**src/rtl/ttt_button_conditioner_pkg.sv**
```systemverilog
// Shared constants for the tic-tac-toe button front end: button indices,
// command codes, channel FSM encodings and the command priority helper.
package ttt_button_conditioner_pkg;

    localparam int NUM_BTN = 5;

    // Button indices within btn_raw / btn_level / btn_pulse
    localparam int BTN_S = 0;
    localparam int BTN_U = 1;
    localparam int BTN_L = 2;
    localparam int BTN_D = 3;
    localparam int BTN_R = 4;

    // Command codes seen by the game manager
    localparam int CMD_W = 3;
    localparam logic [CMD_W-1:0] CMD_SEL   = 3'd0;
    localparam logic [CMD_W-1:0] CMD_UP    = 3'd1;
    localparam logic [CMD_W-1:0] CMD_LEFT  = 3'd2;
    localparam logic [CMD_W-1:0] CMD_DOWN  = 3'd3;
    localparam logic [CMD_W-1:0] CMD_RIGHT = 3'd4;

    // Per-channel hold tracking
    typedef enum logic [1:0] {
        ST_RELEASED    = 2'd0,
        ST_HOLD_DELAY  = 2'd1,
        ST_HOLD_REPEAT = 2'd2
    } ch_state_e;

    // Highest-priority pressed button wins: S > U > L > D > R; 0 when idle
    function automatic logic [CMD_W-1:0] prio_code(input logic [NUM_BTN-1:0] p);
        logic [CMD_W-1:0] c;
        c = CMD_SEL;
        if (p[BTN_S])      c = CMD_SEL;
        else if (p[BTN_U]) c = CMD_UP;
        else if (p[BTN_L]) c = CMD_LEFT;
        else if (p[BTN_D]) c = CMD_DOWN;
        else if (p[BTN_R]) c = CMD_RIGHT;
        return c;
    endfunction

endpackage

```
**src/rtl/ttt_btn_channel.sv**
```systemverilog
// One button lane: 2-FF synchroniser, debounce counter and the
// press / auto-repeat FSM producing a single-cycle pulse per event.
//
// state          | meaning
// ST_RELEASED    | debounced level low, waiting for a press
// ST_HOLD_DELAY  | pressed, counting the initial repeat delay
// ST_HOLD_REPEAT | held past the delay, pulsing every RPT_PERIOD cycles
module ttt_btn_channel
    import ttt_button_conditioner_pkg::*;
#(
    parameter int unsigned DB_CYCLES  = 1_000_000,
    parameter int unsigned RPT_DELAY  = 50_000_000,
    parameter int unsigned RPT_PERIOD = 15_000_000,
    parameter bit          RPT_EN_BIT = 1'b1
) (
    input  logic clk,
    input  logic rst,
    input  logic btn_raw_i,
    output logic level_o,
    output logic pulse_o
);

    localparam int unsigned RPT_MAX = (RPT_DELAY > RPT_PERIOD) ? RPT_DELAY : RPT_PERIOD;
    localparam int DB_W  = $clog2(DB_CYCLES + 1);
    localparam int RPT_W = $clog2(RPT_MAX);

    // The first mismatching sample only arms the count; DB_CYCLES further
    // stable samples are needed before the level is accepted.
    localparam logic [DB_W-1:0]  DB_LAST      = DB_W'(DB_CYCLES);
    localparam logic [RPT_W-1:0] DELAY_LAST   = RPT_W'(RPT_DELAY - 1);
    localparam logic [RPT_W-1:0] PERIOD_LAST  = RPT_W'(RPT_PERIOD - 1);
    localparam logic [RPT_W-1:0] RPT_SAT      = {RPT_W{1'b1}};

    logic            sync1_q, sync2_q;
    logic [DB_W-1:0] db_cnt_q, db_cnt_d;
    logic            level_q, level_d;
    logic [RPT_W-1:0] rpt_cnt_q, rpt_inc;
    ch_state_e       state_q;
    logic            pulse_q;

    // Bring the asynchronous button into the clock domain
    always_ff @(posedge clk) begin
        if (rst) begin
            sync1_q <= 1'b0;
            sync2_q <= 1'b0;
        end else begin
            sync1_q <= btn_raw_i;
            sync2_q <= sync1_q;
        end
    end

    // Debounce: count consecutive disagreeing samples, accept after enough
    always_comb begin
        level_d  = level_q;
        db_cnt_d = '0;
        if (sync2_q != level_q) begin
            if (db_cnt_q == DB_LAST)
                level_d = sync2_q;
            else if (db_cnt_q != {DB_W{1'b1}})
                db_cnt_d = db_cnt_q + 1'b1;
            else
                db_cnt_d = db_cnt_q;
        end
    end

    // Saturating increment so a disabled repeat lane can sit forever
    always_comb begin
        rpt_inc = (rpt_cnt_q == RPT_SAT) ? rpt_cnt_q : rpt_cnt_q + 1'b1;
    end

    // Debounce registers plus the press/repeat FSM; release beats any tick
    always_ff @(posedge clk) begin
        if (rst) begin
            db_cnt_q  <= '0;
            level_q   <= 1'b0;
            rpt_cnt_q <= '0;
            state_q   <= ST_RELEASED;
            pulse_q   <= 1'b0;
        end else begin
            db_cnt_q <= db_cnt_d;
            level_q  <= level_d;
            pulse_q  <= 1'b0;
            if (!level_d) begin
                state_q   <= ST_RELEASED;
                rpt_cnt_q <= '0;
            end else begin
                case (state_q)
                    ST_RELEASED: begin
                        pulse_q   <= 1'b1;
                        state_q   <= ST_HOLD_DELAY;
                        rpt_cnt_q <= '0;
                    end
                    ST_HOLD_DELAY: begin
                        if (RPT_EN_BIT && (rpt_cnt_q == DELAY_LAST)) begin
                            pulse_q   <= 1'b1;
                            state_q   <= ST_HOLD_REPEAT;
                            rpt_cnt_q <= '0;
                        end else begin
                            rpt_cnt_q <= rpt_inc;
                        end
                    end
                    ST_HOLD_REPEAT: begin
                        if (rpt_cnt_q == PERIOD_LAST) begin
                            pulse_q   <= 1'b1;
                            rpt_cnt_q <= '0;
                        end else begin
                            rpt_cnt_q <= rpt_inc;
                        end
                    end
                    default: begin
                        state_q   <= ST_RELEASED;
                        rpt_cnt_q <= '0;
                    end
                endcase
            end
        end
    end

    assign level_o = level_q;
    assign pulse_o = pulse_q;

endmodule

```
**src/rtl/ttt_button_conditioner.sv**
```systemverilog
// Five-button front end for the game manager: one conditioning lane per
// button and a registered priority encoder so only one command per cycle.
module ttt_button_conditioner
    import ttt_button_conditioner_pkg::*;
#(
    parameter int unsigned        DB_CYCLES  = 1_000_000,
    parameter int unsigned        RPT_DELAY  = 50_000_000,
    parameter int unsigned        RPT_PERIOD = 15_000_000,
    parameter logic [NUM_BTN-1:0] RPT_EN     = 5'b11110
) (
    input  logic               clk,
    input  logic               rst,
    input  logic [NUM_BTN-1:0] btn_raw,
    output logic [NUM_BTN-1:0] btn_level,
    output logic [NUM_BTN-1:0] btn_pulse,
    output logic               cmd_valid,
    output logic [CMD_W-1:0]   cmd_code
);

    for (genvar i = 0; i < NUM_BTN; i++) begin : g_ch
        ttt_btn_channel #(
            .DB_CYCLES  (DB_CYCLES),
            .RPT_DELAY  (RPT_DELAY),
            .RPT_PERIOD (RPT_PERIOD),
            .RPT_EN_BIT (RPT_EN[i])
        ) u_ch (
            .clk       (clk),
            .rst       (rst),
            .btn_raw_i (btn_raw[i]),
            .level_o   (btn_level[i]),
            .pulse_o   (btn_pulse[i])
        );
    end

    // Register the winning command one cycle after the pulses
    always_ff @(posedge clk) begin
        if (rst) begin
            cmd_valid <= 1'b0;
            cmd_code  <= CMD_SEL;
        end else begin
            cmd_valid <= |btn_pulse;
            cmd_code  <= prio_code(btn_pulse);
        end
    end

endmodule

```
**config.mk**
```make
export PLATFORM = asap7
export DESIGN_NAME = ttt_button_conditioner
export DESIGN_NICKNAME = d
export VERILOG_FILES = /design/src/rtl/ttt_button_conditioner_pkg.sv /design/src/rtl/ttt_btn_channel.sv /design/src/rtl/ttt_button_conditioner.sv
export SDC_FILE = /design/constraint.sdc
export NUM_CORES = 1
export LEC_CHECK = 0
export BUFFER_PORTS_ARGS = -buffer_cell BUFx2_ASAP7_75t_R
export CORE_MARGIN = 1.5
export CORE_UTILIZATION = 68
export CORNER = WC
export CTS_CLUSTER_DIAMETER = 10
export CTS_CLUSTER_SIZE = 24
export DETAILED_ROUTE_END_ITERATION = 16
export GPL_TIMING_DRIVEN = 0
export PLACE_DENSITY = 0.88
export SLEW_MARGIN = 40
export SYNTH_ARGS = -nofsm -noshare
export SYNTH_HDL_FRONTEND = slang
export SYNTH_SLANG_ARGS = --single-unit
```
**constraint.sdc**
```tcl
# times in ps, capacitances in fF
create_clock -name clk -period 1430 [get_ports clk]
set_input_delay 71.5 -clock clk [delete_from_list [all_inputs] [get_ports clk]]
set_output_delay 71.5 -clock clk [all_outputs]
set_load 1 [all_outputs]
```
==> reports/qor.csv <==
metric,value,unit
highest_layer,M5,
grt_overflow_total,0,
via_per_inst,7.49,
clock_sinks,237,
ctsRootBufferMaster,BUFx4,
clk_pin_slew_worst_paths,37,ps
comb_power_share,1.8,%
path_class,flip-flop to flip-flop,
drt-m2-wl,1030,µm
area_delta_synth_final,5.47,%
avgSynthCellArea,0.132,µm²
ios,21,
dr_wl_m3,1270,µm
gr-usage-all-layers,8.62,%
setup_slack,825,ps
die_h,18.6,µm
syn_nets,1255,
wire_per_inst,1.77,µm
grt_max_degree,25,
final_antenna_net_count,0,
outcome,finished clean,
crit_start,g_ch[2].u_ch.db_cnt_q[16]$_SDFFE_PP0P_,
initial_utilization,68.8,%
max-cap-violations,0,
dp_hpwl,1790,µm
dieArea,345,µm²
rr_startpoint,g_ch[2].u_ch.db_cnt_q[16]$_SDFFE_PP0P_,
ys_seq_area_share,41.9,%
synthAdderAreaFrac,0,%
p_sw,0.0485,mW
synth_area_leaders,"DFFHQNx1, AND3x1, NAND2x1",
cts_resized,0,
clk_path_buf_depth,3,
port_buffers,19,
synthDistinctLibCells,29,
dp_slack,835,ps
reg2reg_slack,825,ps
diodes,0,
p_int,0.189,mW
swShare,20.2,%
worst-endpoint-required,1554,ps
crit_fanout,10,
num-nets-final,1301,
skew,12.8,ps
grt_pass1_wl,4220,µm
rsz0062_at_grt,no,
hold_end,g_ch[3].u_ch.level_o$_SDFF_PP0_,
p_seq_share,64.4,%
powerDensity,1380,mW/mm²
htreeDepth,1,
fin_cells,1411,
clock_latency,132,ps
cp-end-kind,flip-flop,
coreArea,239,µm²
synth-compound-area-share,10.4,%
start_kind,flip-flop,
finalWirelength,2490,µm
r2r_cells,8,
tightest_slew,114,ps
drive_gt1_share,29.3,%
synth_comb_area_leader,simple AND/OR/NAND/NOR gates,
netlist_area,165,µm²
yosys_warnings,1,
p_clk_share,33.7,%
rows,57,
power_leakage,2330,nW
finalHoldViolCount,0,
dr.pass1.iters,3,
drc,0,
dr_wl_m4,150,µm
fin_hold_ws,6.99,ps
synthXorXnorAreaFrac,5.65,%
final-setup-viol-count,0,
hold_start,rst,
cts_buffers,14,
ys_seq_elements,237,
place_congestion,0.547,
slew_viol_final,0,
grt_pass1_vias,9898,
yosysTopAreaCellShare,41.9,%
dp.cells,1381,
first_iter_violations,300,
period_minus_slack,605,ps
finalCritPeriodShare,42.3,%
fmax,1.65,GHz
p_total,0.240,mW
r2r_end,g_ch[2].u_ch.rpt_cnt_q[6]$_SDFF_PP0_,
min_path_type,primary input to flip-flop,
max_slew_margin,64.4,%
syn_inst,1248,
synth-simple-area-share,35.0,%
peakVddDrop,1.11,mV
die_width,18.6,µm
crit_arrival,729,ps
vias,10600,
tns,0,ps
hold_path_depth,3,
synth.largest_area_cell,DFFHQNx1,
cts_tree,done,
cells in the final DEF, fill, tap and decap left out, types with 7 or more instances in the layout:
cell type	synthesis	routed
OAI21x1	50	50
NOR2x1	49	49
INVx1	102	102
OR3x1	87	87
OA21x2	22	22
OR4x1	72	72
XOR2x2	32	32
AND3x1	106	106
OR2x2	41	41
BUFx3	10	10
BUFx8	0	12
NAND2x1	93	93
XNOR2x2	26	26
NOR3x1	25	25
OR5x1	35	35
AO21x1	20	20
BUFx2	80	110
AND4x1	17	17
DFFHQNx1	237	237
AOI21x1	7	7
AND2x2	67	67
OA211x2	48	48
AND5x1	12	12
worst max-delay path by stage:
stage | to | slack (ps) | cells past startpoint
CTS | g_ch[2].u_ch.rpt_cnt_q[18]$_SDFF_PP0_ | 828 | 8
global route | g_ch[4].u_ch.db_cnt_q[16]$_SDFFE_PP0P_ | 813 | 8
finish | g_ch[2].u_ch.rpt_cnt_q[6]$_SDFF_PP0_ | 825 | 8
detailed placement | g_ch[4].u_ch.db_cnt_q[16]$_SDFFE_PP0P_ | 835 | 8
floorplan | g_ch[4].u_ch.db_cnt_q[16]$_SDFFE_PP0P_ | 859 | 8
global placement | g_ch[2].u_ch.rpt_cnt_q[25]$_SDFF_PP0_ | 839 | 8
synth_stat cells (all sizes together):
library cell  number
AND2              67
AND3             106
AND4              17
AND5              12
AO21              20
AO211              1
AO22               2
AOI21              7
AOI211             1
BUF               93
DFFHQN           237
INV              102
NAND2             93
NAND3              2
NOR2              49
NOR3              25
OA21              22
OA211             48
OA31               1
OAI21             50
OR2               41
OR3               87
OR4               72
OR5               35
XNOR2             26
XOR2              32
area by class of cell:
cell class | count | area, µm²
Buffer | 93 | 7.12
Tap cell | 114 | 3.32
Sequential cell | 237 | 69.1
Multi-Input combinational cell | 816 | 84.1
Timing Repair Buffer | 30 | 2.19
Fill cell | 1181 | 65.6
Clock inverter | 2 | 0.452
Clock buffer | 17 | 3.05
Inverter | 102 | 4.46
critical path, stage by stage (launching register included):
cell and delay [ps]:
DFFHQNx1 112, OR4x1 82, OR4x1 63, OR5x1 73
OA211x2 56, BUFx2 39, OA211x2 74, BUFx2 57
AND2x2 41
per-layer routing:
layer,global-route usage (%),up-vias
M7,0,-
M6,0,0
M5,1.14,0
M4,1.15,21
M3,18.6,404
M2,20.7,5756
M1,-,4386
through the flow:
step	util [%]	instance area, µm²
floorplan	-	165
global placement	70.8	169
detailed placement	70.8	169
CTS	72.6	174
global route	72.6	174
finish	72.6	174
registers in the layout (all words and copies together) (netlist names):
register / count
g_ch.u_ch.sync1_q: 5
cmd_code: 3
g_ch.u_ch.pulse_o: 5
g_ch.u_ch.rpt_cnt_q: 104
g_ch.u_ch.db_cnt_q: 100
g_ch.u_ch.sync2_q: 5
g_ch.u_ch.state_q: 9
cmd_valid: 1
g_ch.u_ch.level_o: 5
power by group through the flow:
stage	combinational [mW]	clock, mW	sequential, mW
6_report	0.00441	0.0811	0.155
5_1_grt	0.00454	0.0863	0.155
4_1_cts	0.00440	0.0820	0.155
3_5_place_dp	0.00400	0	0.161
3_3_place_gp	0.00398	0	0.161
2_1_floorplan	0.00344	0	0.161
repair_timing:
| item | CTS | global route |
|---|---|---|
| endpoints found under the hold margin | 6 | 0 |
| setup buffers | 0 | 0 |
| hold buffers | 11 | 0 |
cell families after synthesis:
| kind of cell | after synthesis |
|---|---|
| AOI/OAI and AO/OA | 152 |
| and+or+nand+nor | 606 |
| xor gates and xnor gates | 58 |
| DFF | 237 |
| buffers and inverters | 195 |
No activity file was read; power rests on OpenSTA's default activity.
